--- src/rtl/dmem_arbiter.sv ---
// dmem_arbiter: shares one data_mem between port 0 (core LSU) and port 1 (loader/DMA), one access at a time.
// Latency gnt->rsp_valid: 4 cycles nominal, 1 for out-of-range, TIMEOUT+2 on a memory timeout.
// Backpressure: req is a held level; gnt fires only in IDLE, so a busy arbiter just withholds gnt.
module dmem_arbiter #(
   parameter int ADDRW   = 10,
   parameter int TIMEOUT = 15
) (
   input  logic        clk,
   input  logic        rst,
   input  logic [1:0]  req,
   input  logic [1:0]  req_we,
   input  logic [31:0] req_addr0,
   input  logic [31:0] req_addr1,
   input  logic [31:0] req_wdata0,
   input  logic [31:0] req_wdata1,
   output logic [1:0]  gnt,
   output logic [1:0]  rsp_valid,
   output logic [31:0] rsp_rdata,
   output logic        rsp_err,
   output logic        mem_re,
   output logic        mem_we,
   output logic [31:0] mem_addr,
   output logic [31:0] mem_din,
   input  logic [31:0] mem_dout,
   input  logic        mem_valid
);
   localparam int CNTW = $clog2(TIMEOUT + 1);

   typedef enum logic [1:0] { IDLE, ISSUE, WAIT, RESP } state_t;

   typedef struct packed {
      logic        we;
      logic [31:0] addr;
      logic [31:0] wdata;
   } acc_t;

   state_t          state;
   logic            last;
   logic            owner;
   logic            we_l;
   logic [CNTW-1:0] wait_cnt;
   logic            sel;
   acc_t            sel_acc;
   logic            sel_ok;
   logic [1:0]      owner_oh;

   // Round-robin pick: on contention the port that was not granted last wins.
   always_comb begin
      sel = 1'b0;
      if (req == 2'b11)
         sel = ~last;
      else if (req[1])
         sel = 1'b1;

      sel_acc = '0;
      if (sel) begin
         sel_acc.we    = req_we[1];
         sel_acc.addr  = req_addr1;
         sel_acc.wdata = req_wdata1;
      end else begin
         sel_acc.we    = req_we[0];
         sel_acc.addr  = req_addr0;
         sel_acc.wdata = req_wdata0;
      end

      sel_ok = (sel_acc.addr >> ADDRW) == 32'd0;

      gnt = 2'b00;
      if (state == IDLE && !rst && req != 2'b00)
         gnt = sel ? 2'b10 : 2'b01;
   end

   assign owner_oh = owner ? 2'b10 : 2'b01;

   always_ff @(posedge clk) begin
      if (rst) begin
         state     <= IDLE;
         last      <= 1'b1;
         owner     <= 1'b0;
         we_l      <= 1'b0;
         wait_cnt  <= '0;
         rsp_valid <= 2'b00;
         rsp_rdata <= 32'd0;
         rsp_err   <= 1'b0;
         mem_re    <= 1'b0;
         mem_we    <= 1'b0;
         mem_addr  <= 32'd0;
         mem_din   <= 32'd0;
      end else begin
         mem_re    <= 1'b0;
         mem_we    <= 1'b0;
         rsp_valid <= 2'b00;
         case (state)
            IDLE: begin
               if (req != 2'b00) begin
                  owner    <= sel;
                  last     <= sel;
                  we_l     <= sel_acc.we;
                  mem_addr <= sel_acc.addr;
                  mem_din  <= sel_acc.wdata;
                  if (sel_ok) begin
                     state  <= ISSUE;
                     mem_re <= ~sel_acc.we;
                     mem_we <= sel_acc.we;
                  end else begin
                     // Out-of-range never reaches data_mem; answer straight away.
                     state     <= RESP;
                     rsp_valid <= sel ? 2'b10 : 2'b01;
                     rsp_rdata <= 32'd0;
                     rsp_err   <= 1'b1;
                  end
               end
            end
            ISSUE: begin
               wait_cnt <= '0;
               state    <= WAIT;
            end
            WAIT: begin
               if (mem_valid) begin
                  state     <= RESP;
                  rsp_valid <= owner_oh;
                  rsp_rdata <= we_l ? 32'd0 : mem_dout;
                  rsp_err   <= 1'b0;
               end else if (wait_cnt == CNTW'(TIMEOUT - 1)) begin
                  state     <= RESP;
                  rsp_valid <= owner_oh;
                  rsp_rdata <= 32'd0;
                  rsp_err   <= 1'b1;
               end else begin
                  wait_cnt <= wait_cnt + CNTW'(1);
               end
            end
            RESP: begin
               rsp_rdata <= 32'd0;
               rsp_err   <= 1'b0;
               state     <= IDLE;
            end
            default: state <= IDLE;
         endcase
      end
   end
endmodule

--- config.mk ---
export PLATFORM = ihp-sg13g2
export DESIGN_NAME = dmem_arbiter
export DESIGN_NICKNAME = d
export VERILOG_FILES = /design/src/rtl/dmem_arbiter.sv
export SDC_FILE = /design/constraint.sdc
export NUM_CORES = 1
export LEC_CHECK = 0
export BUFFER_PORTS_ARGS = -buffer_cell sg13g2_buf_2
export CORE_MARGIN = 20
export CORE_UTILIZATION = 45
export DETAILED_ROUTE_END_ITERATION = 6
export PLACE_DENSITY = 0.86
export SLEW_MARGIN = 0
export SYNTH_ARGS = -nofsm -noshare
export SYNTH_HDL_FRONTEND = slang
export SYNTH_SLANG_ARGS = --single-unit
--- constraint.sdc ---
create_clock -name clk -period 2.6 [get_ports clk]
set_clock_uncertainty 0.15 [all_clocks]
set_input_delay 0.52 -clock clk [delete_from_list [all_inputs] [get_ports clk]]
set_output_delay 0.52 -clock clk [all_outputs]
set_load 0.02 [all_outputs]
==> out/qor.csv, run 1 <==
stage,metric,value,unit
clock_tree,hold_buffers,0,
grt,grtUsagemetal4,0.0880,%
layout,seq_area,5390,µm²
grt,grt_util_all_layers,9.46,%
critical_path,endpoint_kind,output pin,
timing,worst-slew-pin-transition,0.404,ns
die,die_area,35400,µm²
grt,busiest_layer,Metal2,
logic_synthesis,syn_inst,568,
logic_synthesis,ys.flop_type,dfrbpq_1,
logic_synthesis,ys_warn_count,1,
critical_path,worstSetupStartpointType,flop,
grt,globalRoutemetal2Util,22.7,%
routing,wl,25.6,mm
grt,grt_pass1_wl,37.8,mm
placed_design,gp_congestion,0.643,
logic_synthesis,ys_ff_latch,110,
layout,num_antenna_cells,0,
run_status,violations,max-fanout violations,
critical_path,crit_fanout,7,
power_and_ir_drop,p_per_area,335,nW/µm²
routing,ant_nets,0,
layout,fillers,1057,
layout,drive_gt1_share,30.3,%
logic_synthesis,syn_area_per_cell,17.4,µm²
routing,first_iter_violations,231,
timing,timing.fmax,564,MHz
clock_tree,cts-root-buf,buf_8,
flow_run,maxCapViolations,0,
timing,finalSetupViolCount,0,
power_and_ir_drop,peakVddDrop,5020,µV
min_path,worstHoldStart,wait_cnt[2],
clock_tree,cts_setup_buffers,0,
grt,grt_use_metal3,15.8,%
critical_path,cp.arrival,1.10,ns
timing,holdWs,0.148,ns
timing,drv_fanout,1,
timing,slew_headroom,83.9,%
routing,via_per_inst,5.25,
clock_tree,cts_buffer_depth,2,
logic_synthesis,synth_seq_area_share,54.6,%
clock_tree,cts_resized,0,
routing,wl_per_cell,26.0,µm
routing,via_count,5163,
die,row_count,38,
die,die_x,188,µm
timing,drv_slew,0,
grt,grt_pass1_vias,5411,
routing,dr.pass1.iters,4,
critical_path,r2r-end,mem_addr[0],
logic_synthesis,synth_cell_type_count,30,
min_path,whs_path_depth,2,
die,fp.coreArea,21200,µm²
layout,final_area,13800,µm²
min_path,holdPathEnd,wait_cnt[2],
placed_design,dpl-instance-area,13100,µm²
clock_tree,htree_levels,4,
timing,hold_viol_final,0,
grt,grt_overflow_total,0,
layout,area_growth,40.0,%
critical_path,ff2ff_setup_slack,0.99,ns
critical_path,path_class,flop to output pin,
critical_path,r2r_start,state[1],
critical_path,worst-endpoint-required,1.93,ns
logic_synthesis,synth_area,9870,µm²
clock_tree,clk_latency,0.29,ns
timing,tns,0,ns
placed_design,numPortBuffers,269,
critical_path,reg2reg_depth,7,
clock_tree,cts_buffers,17,
clock_tree,cts.clk_slew.worst_paths,0.03,ns
die,taps,0,
die,die_h,188,µm
clock_tree,cts_tree,built,
routing,remaining_drc_errors,0,
timing,rsz0062_at_grt,false,
layout,num-nets-final,1150,
grt,grt_max_degree,17,
layout,multi_input_area,3770,µm²
power_and_ir_drop,power_leakage,557,nW
die,initial_utilization,46.5,%
min_path,hp-class,flop to flop,
die,ios,270,
clock_tree,clock-sinks,110,
timing,period_share,68.2,%
layout,layout_commonest_cell,buf_2,
timing,final.min_clock_period,1.77,ns
placed_design,hpwl,21.7,mm
layout,mostFrequentLayoutCells,"272 x buf_2, 110 x dfrbpq_1, 110 x tiehi, 60 x nor2_1, 54 x buf_1",
grt,antenna_found_initial,0,
run_status,outcome,"finished, violations left",
## critical path: stages, from the launching register on
cell and delay, ns:
dfrbpq_1 0.22, or2_1 0.20, nor3_2 0.13, and2_2 0.15, buf_2 0.11
## synth_stat cells (8+ instances only)
master    count  area, µm²
inv_1        37        201
buf_1        10       72.6
nand2_1      19        138
nor2_1       60        435
a22oi_1      45        488
nor2b_1      36        327
a21o_1       33        419
and2_1       40        363
buf_8         8        189
buf_2        17        154
dfrbpq_1    110       5390
nor3_1       26        236
a21oi_1      13        118
nor4_1       12        131
o21ai_1      48        435
mux2_1       23        417
## sequential cells by signal, indices dropped and copies added (netlist names)
register,count
mem_din,32
state,2
owner,1
mem_addr,32
last,1
rsp_rdata,32
rsp_err,1
mem_re,1
rsp_valid,2
mem_we,1
wait_cnt,4
we_l,1
## cell type report
type,instances,share of cell area [%]
flip-flops and latches,110,39.0
tie cells,110,5.78
clock inverters,2,0.0788
multi-input cells,378,27.3
inverters,39,1.56
clock buffers,17,5.42
repair buffers,327,20.9
## metal layers
layer / share of wire [%] / wire [µm]
Metal2: 50 / 12900
Metal3: 47 / 12000
Metal4: 2.9 / 736
Metal5: 0 / 0
## worst max-delay path by stage
stage                        start  depth (start not counted)            end
after CTS                 state[1]                          4         gnt[1]
final                     state[1]                          4         gnt[1]
after global placement      req[0]                          8   rsp_rdata[9]
after global routing      state[1]                          4         gnt[1]
after detailed placement       rst                          8  rsp_rdata[17]
after floorplan                rst                          3         gnt[0]
## where the power goes
group,switching (mW),internal (mW)
logic,0.384,0.287
registers,0.0577,2.51
clock network,0.473,0.922
total,0.915,3.71
## through the flow
stage          worst slack (ns)  cells  util (%)  total power, mW
2_1_floorplan             0.761    677         -             2.96
3_3_place_gp              0.630    964      61.5             3.24
3_5_place_dp              0.625    964      61.5             3.25
4_1_cts                   0.813    983      65.1             4.65
5_1_grt                   0.768    983      65.1             4.78
6_report                  0.827    983      65.1             4.63
## cells by family (layout without fill, tap and decap cells)
group,count (synthesis),after routing,synth area share [%]
simple gates,215,215,19.0
mux,23,23,4.23
other cells,1,110,0.0735
xor+xnor,1,1,0.147
compound gates,139,139,14.8
flops,110,110,54.6
buf+inv,79,385,7.13
(Power assumes the default switching activity.)
==> run 2, diff against run 1 <==
- clock period: 2.6 -> 1.7 ns (I/O delays scaled with it)
==> run 2 against run 1 <==
  * The flow still finishes with violations (max-fanout violations)
  * Wire length increased by 1.3%
  * Sequential power increased by 53%
  * Cell area increased by 1.3%
  * Non-clock buffer count increased by 7
  * Global-route usage grew 0.14 points
  * Cell count is 0.71% higher
  * Via count fell by 0.89%
  * Critical path depth unchanged
  * Power up 54%
  * Core utilization is 0.87 points higher
  * Clock power rose by 53%
  * Largest power group unchanged
==> out/qor.csv, run 2 (synthesized netlist as in run 1, its figures left out) <==
stage,metric,value,unit,change
layout,drive_gt1_share,31.5,%,+1.2 points
grt,grt_max_degree,17,,unchanged
run_status,violations,max-fanout violations,,
die,die_h,188,µm,unchanged
timing,rsz0062_at_grt,false,,
routing,first_iter_violations,227,,-1.7%
critical_path,endpoint_kind,output pin,,
clock_tree,hold_buffers,0,,unchanged
critical_path,ff2ff_setup_slack,0.22,ns,-0.77 ns
timing,slew_headroom,86.0,%,+2.1 points
grt,grt_util_all_layers,9.60,%,+0.14 points
run_status,outcome,"finished, violations left",,
critical_path,worst-endpoint-required,1.21,ns,-0.72 ns
clock_tree,clock-sinks,110,,unchanged
critical_path,path_class,flop to output pin,,
grt,antenna_found_initial,0,,unchanged
routing,wl_per_cell,26.2,µm,+0.59%
clock_tree,cts_resized,0,,unchanged
clock_tree,cts-root-buf,buf_8,,
die,fp.coreArea,21200,µm²,unchanged
clock_tree,cts_setup_buffers,0,,unchanged
routing,wl_metal3,11.8,mm,-1.2%
die,row_count,38,,unchanged
layout,finalNonFillerCells,990,,+0.71%
power_and_ir_drop,total_power,7.13,mW,+54%
critical_path,slowest_stage,dfrbpq_1,,
critical_path,cp.arrival,1.11,ns,about the same
placed_design,numPortBuffers,269,,unchanged
routing,remaining_drc_errors,0,,unchanged
critical_path,reg2reg_depth,6,,-1
power_and_ir_drop,p_per_area,509,nW/µm²,+52%
die,die_area,35400,µm²,unchanged
timing,finalSetupViolCount,0,,unchanged
placed_design,gp_congestion,0.639,,-0.54%
routing,wl,25.9,mm,+1.3%
layout,num_antenna_cells,0,,unchanged
routing,wl_metal4,676,µm,-8.2%
min_path,whs_path_depth,3,,+1
grt,grt_overflow_total,0,,unchanged
routing,via_per_inst,5.17,,-1.6%
timing,worst-slew-pin-transition,0.350,ns,-0.0538 ns
layout,fillers,1072,,+1.4%
timing,period_share,94.0,%,
layout,area_growth,41.8,%,
routing,via_count,5117,,-0.89%
clock_tree,htree_levels,4,,unchanged
timing,final.min_clock_period,1.60,ns,
die,taps,0,,unchanged
critical_path,crit_chain,"or2_1, nor3_2, and2_2, buf_2",,
placed_design,hpwl,21.8,mm,+0.46%
layout,layout_commonest_cell,buf_2,,
critical_path,worstSetupStartpointType,flop,,
clock_tree,cts.clk_slew.worst_paths,0.03,ns,about the same
min_path,hp-class,primary input to flop,,
critical_path,crit_fanout,5,,-2
die,die_x,188,µm,unchanged
power_and_ir_drop,power_leakage,546,nW,-2.1%
timing,drv_slew,0,,unchanged
layout,num-nets-final,1157,,+0.61%
flow_run,maxCapViolations,0,,unchanged
placed_design,numPlacedInstances,971,,+0.73%
clock_tree,clk_latency,0.29,ns,about the same
routing,ant_nets,0,,unchanged
timing,timing.fmax,626,MHz,
grt,grt_pass1_wl,38.4,mm,+1.5%
power_and_ir_drop,peakVddDrop,13100,µV,+160%
routing,dr.pass1.iters,5,,+1
die,initial_utilization,46.5,%,unchanged
routing,routedLengthmetal2,13.4,mm,+4.1%
critical_path,critPathMaxStageDelay,0.19,ns,-0.03 ns
grt,grt_pass1_vias,5401,,-0.18%
timing,drv_fanout,1,,unchanged
die,ios,270,,unchanged
clock_tree,cts_tree,built,,
timing,hold_viol_final,0,,unchanged
clock_tree,cts_buffer_depth,2,,unchanged
layout,mostFrequentLayoutCells,"276 x buf_2, 110 x dfrbpq_1, 110 x tiehi, 60 x nor2_1, 48 x o21ai_1",,
layout,reg_top3,"mem_addr: 32 flops, mem_din: 32 flops, rsp_rdata: 32 flops",,
clock_tree,cts_buffers,17,,unchanged
run 2: cell count changes in the layout (fill, tap and decap cells not counted):
| cell | previous run | this run |
|---|---|---|
| buf_1 | 54 | 47 |
| buf_2 | 272 | 276 |
| buf_4 | 0 | 4 |
| buf_8 | 2 | 8 |
run 2: where the power goes:
part / switching [mW] / internal, mW
combinational: 0.596 / 0.480
clock: 0.726 / 1.41
sequential: 0.0864 / 3.83
total: 1.41 / 5.72
run 2: per-layer routing:
metal   GRT usage [%]  part of all wire (%)
Metal2           23.7                    52
Metal3           15.6                    46
Metal4              0                   2.6
Metal5              0                     0
run 2: path summary, 6_finish.rpt:
check | endpoint | start
min reg2reg | wait_cnt[2] | wait_cnt[2]
max | gnt[1] | state[1]
max reg2reg | rsp_rdata[9] | wait_cnt[1]
min | mem_din[1] | req_wdata0[1]
run 2: area by class of cell:
type | instances | area (µm²) | share of cell area, %
clock buffer | 17 | 749 | 5.35
multi-input combinational | 378 | 3770 | 26.9
inverter | 39 | 216 | 1.54
sequential | 110 | 5390 | 38.5
tie | 110 | 798 | 5.70
timing repair buffer | 334 | 3070 | 21.9
clock inverter | 2 | 10.9 | 0.0777
run 2: worst max-delay path: cells and delay by family (launching register included):
kind	cells	cell delay (ns)
simple gates	3	0.52
flops	1	0.19
buf+inv	1	0.11
run 2: stage by stage:
| stage | hold slack, ns | TNS [ns] | instance area, µm² | util (%) | worst slack, ns |
|---|---|---|---|---|---|
| detailed placement | 0.146 | -0.0321 | 13200 | 62.4 | -0.00963 |
| CTS | 0.0419 | 0 | 14000 | 65.9 | 0.0713 |
| finish | 0.0584 | 0 | 14000 | 65.9 | 0.102 |
| floorplan | 0.121 | 0 | 10700 | - | 0.221 |
| global placement | 0.134 | 0 | 13200 | 62.4 | 0.00919 |
| global route | 0.0460 | 0 | 14000 | 65.9 | 0.0192 |
==> run 3, diff against run 2 <==
- ABC_AREA: not set -> 1
- CORE_UTILIZATION: 45 -> 49
- PLACE_DENSITY: 0.86 -> 0.91
- SLEW_MARGIN: 0 -> 10
==> run 3 against run 2 <==
  * The flow finishes with violations (max-fanout violations, negative setup slack)
  * Synthesized cell count grew 19%
  * Power grew 5.8%
  * Synthesized area grew 3.9%
  * Clock power is essentially flat
  * Critical path type is now flop to flop
  * Largest cell class unchanged
==> out/qor.csv, run 3 <==
stage,metric,value,unit,change
critical_path,worstSetupStartpointType,flop,,
die,die_h,185,µm,-1.8%
critical_path,r2r_start,last,,
routing,via_count,6123,,+20%
layout,fillers,844,,-21%
power_and_ir_drop,power_leakage,441,nW,-19%
power_and_ir_drop,peakVddDrop,6010,µV,-54%
die,die_x,185,µm,-1.8%
layout,drive_gt1_share,35.3,%,+3.8 points
clock_tree,cts-root-buf,buf_8,,
logic_synthesis,synth_seq_area_share,52.6,%,-2.0 points
critical_path,path_class,flop to flop,,
logic_synthesis,yosysTopAreaCellShare,52.6,%,-2.0 points
die,initial_utilization,50.7,%,+4.3 points
placed_design,numPortBuffers,269,,unchanged
critical_path,crit_chain,"nand2_2, nand2_2, buf_8, nor2_1, nor2b_1, nor2_1, nand2_2, nor2_2, nand2_2, nand2_2, nand2_2, buf_8, buf_4, nand3_1, nand2_2, nor2_2",,
min_path,worstHoldStart,req_wdata0[19],,
routing,wl_per_cell,25.4,µm,-2.9%
logic_synthesis,synth_top_area_cell,dfrbpq_1,,
timing,drv_slew,0,,unchanged
logic_synthesis,syn_inst,678,,+19%
routing,ant_nets,0,,unchanged
timing,timing.fmax,564,MHz,-9.9%
timing,tns,-0.945,ns,-0.945 ns
critical_path,crit_fanout,8,,+3
timing,slew_headroom,92.7,%,+6.6 points
die,row_count,37,,-2.6%
logic_synthesis,ys_ff_latch,110,,unchanged
run_status,violations,"max-fanout violations, negative setup slack",,
run_status,outcome,"finished, violations left",,
critical_path,slowest_stage,dfrbpq_2,,
routing,via_per_inst,5.27,,+2.0%
min_path,hp-class,primary input to flop,,
layout,final_area,15300,µm²,+9.1%
routing,remaining_drc_errors,0,,unchanged
grt,grt_overflow_total,0,,unchanged
layout,seq_area,5390,µm²,about the same
critical_path,worst-endpoint-required,1.72,ns,+0.51 ns
grt,globalRoutemetal2Util,26.9,%,+3.3 points
routing,first_iter_violations,379,,+67%
critical_path,endpoint_kind,flop,,
timing,worst-slew-pin-transition,0.184,ns,-0.166 ns
grt,grt_use_metal3,17.5,%,+1.9 points
grt,grt_pass1_vias,6178,,+14%
timing,hold_viol_final,0,,unchanged
layout,num_antenna_cells,0,,unchanged
timing,rsz0062_at_grt,true,,
grt,grt_util_all_layers,10.9,%,+1.3 points
timing,fin_ws,-0.0739,ns,-0.176 ns
routing,wl,29.5,mm,+14%
placed_design,preCtsSetupSlack,-0.345,ns,-0.336 ns
die,ios,270,,unchanged
grt,antenna_found_initial,0,,unchanged
layout,reg_top3,"mem_addr: 32 flops, mem_din: 32 flops, rsp_rdata: 32 flops",,
critical_path,startpoint,last,,
critical_path,cp.arrival,1.79,ns,+0.68 ns
placed_design,hpwl,23.6,mm,+8.2%
logic_synthesis,ys_warn_count,1,,unchanged
clock_tree,hold_buffers,0,,unchanged
placed_design,dpl-instance-area,14100,µm²,+6.6%
layout,num-nets-final,1328,,+15%
grt,busiest_layer,Metal2,,
placed_design,gp_congestion,0.638,,-0.20%
critical_path,critPathMaxStageDelay,0.20,ns,about the same
logic_synthesis,synth_cell_type_count,25,,-17%
logic_synthesis,ys_top_cells_by_count,"153 x nand2_1, 110 x dfrbpq_1, 59 x nor2_1",,
grt,grtUsagemetal4,0.106,%,+0.11 points
timing,period_share,104,%,+10 points
logic_synthesis,syn_area_per_cell,15.1,µm²,-13%
layout,final_util,75.6,%,+9.7 points
routing,dr.pass1.iters,4,,-1
die,fp.coreArea,20200,µm²,-4.8%
layout,area_growth,49.1,%,
clock_tree,clk_latency,0.29,ns,about the same
timing,drv_fanout,1,,unchanged
layout,layout_commonest_cell,buf_2,,
critical_path,crit_path_frequent_cell,nand2_2,,
power_and_ir_drop,p_per_area,494,nW/µm²,-3.0%
flow_run,maxCapViolations,0,,unchanged
clock_tree,cts_buffers,17,,unchanged
grt,grt_pass1_wl,41.9,mm,+9.1%
logic_synthesis,yosysMostFrequentCell,nand2_1,,
clock_tree,cts_tree,built,,
logic_synthesis,synth_area,10300,µm²,+3.9%
clock_tree,htree_levels,4,,unchanged
die,taps,0,,unchanged
timing,final.min_clock_period,1.77,ns,+0.176 ns
logic_synthesis,synth.area.top_cells,"dfrbpq_1 53%, nand2_1 11%, o21ai_1 4.5%",,
die,die_area,34100,µm²,-3.6%
clock_tree,clock-sinks,110,,unchanged
clock_tree,cts_buffer_depth,2,,unchanged
layout,multi_input_area,4280,µm²,+13%
power_and_ir_drop,total_power,7.55,mW,+5.8%
layout,mostFrequentLayoutCells,"285 x buf_2, 128 x nand2_1, 110 x tiehi, 109 x dfrbpq_1, 95 x buf_1",,
grt,grt_max_degree,17,,unchanged
timing,finalSetupViolCount,32,,+32
clock_tree,cts.clk_slew.worst_paths,0.03,ns,about the same
logic_synthesis,ys.flop_type,dfrbpq_1,,
[run 3: cell count changes in the layout (fill, tap and decap cells not counted), moves of 20 or more]
cell / delta
a21oi_1: +35
mux2_1: -23
buf_1: +48
nand2_1: +109
a21o_1: -33
and2_1: -38
nor2_2: +39
nand3_1: +39
nor2b_1: -25
nor3_1: -22
nand2_2: +31
nor2_1: -20
[run 3: metal layers]
metal | wire length [µm] | share of wire (%) | vias up
Metal5 | 0 | 0 | -
Metal3 | 13000 | 44 | 225
Metal1 | - | - | 3163
Metal4 | 1300 | 4.4 | 0
Metal2 | 15200 | 52 | 2735
[run 3: worst paths after layout]
check / to / slack, ns / depth (start not counted)
max: rsp_rdata[12] / -0.07 / 16
min: mem_din[19] / 0.06 / 3
max reg2reg: rsp_rdata[12] / -0.07 / 16
min reg2reg: rsp_rdata[15] / 0.15 / 2
[run 3: per-stage QoR]
| stage | hold slack, ns | cells |
|---|---|---|
| global placement | 0.139 | 1133 |
| global route | 0.0425 | 1161 |
| CTS | 0.0504 | 1154 |
| finish | 0.0645 | 1161 |
| floorplan | 0.142 | 787 |
| detailed placement | 0.139 | 1135 |
[run 3: logic make-up (layout without fill, tap and decap cells)]
group | after synthesis | after routing | share of synthesized area (%)
and+or+nand+nor | 335 | 335 | 26.7
AOI/OAI and AO/OA | 141 | 141 | 13.2
DFF | 110 | 110 | 52.6
buffers and inverters | 91 | 465 | 7.42
other | 1 | 110 | 0.0708
[run 3: repair_timing]
item | 4_1_cts | 5_1_grt
setup buffers | 0 | 8
endpoints found under the setup margin | 33 | 37
pin swaps | 0 | 22
resized for setup | 8 | 70
[run 3: report_power, final]
group          total [mW]  switching [mW]  internal (mW)
sequential           3.97           0.106           3.86
combinational        1.41           0.793          0.620
clock                2.17           0.754           1.41
total                7.55            1.65           5.89
[run 3: layout make-up]
type                       count  share of cell area, %
sequential                   110                   35.3
tie                          110                   5.22
clock inverter                 2                 0.0712
timing repair buffer         404                   24.9
inverter                      42                   1.65
multi-input combinational    476                   28.0
clock buffer                  17                   4.90
[run 3: worst max-delay path: cells and delay by family, from the launching register on]
kind                   cells  cell delay, ns
AND/OR/NAND/NOR           13            0.98
buffers and inverters      3            0.33
flip-flops                 1            0.20
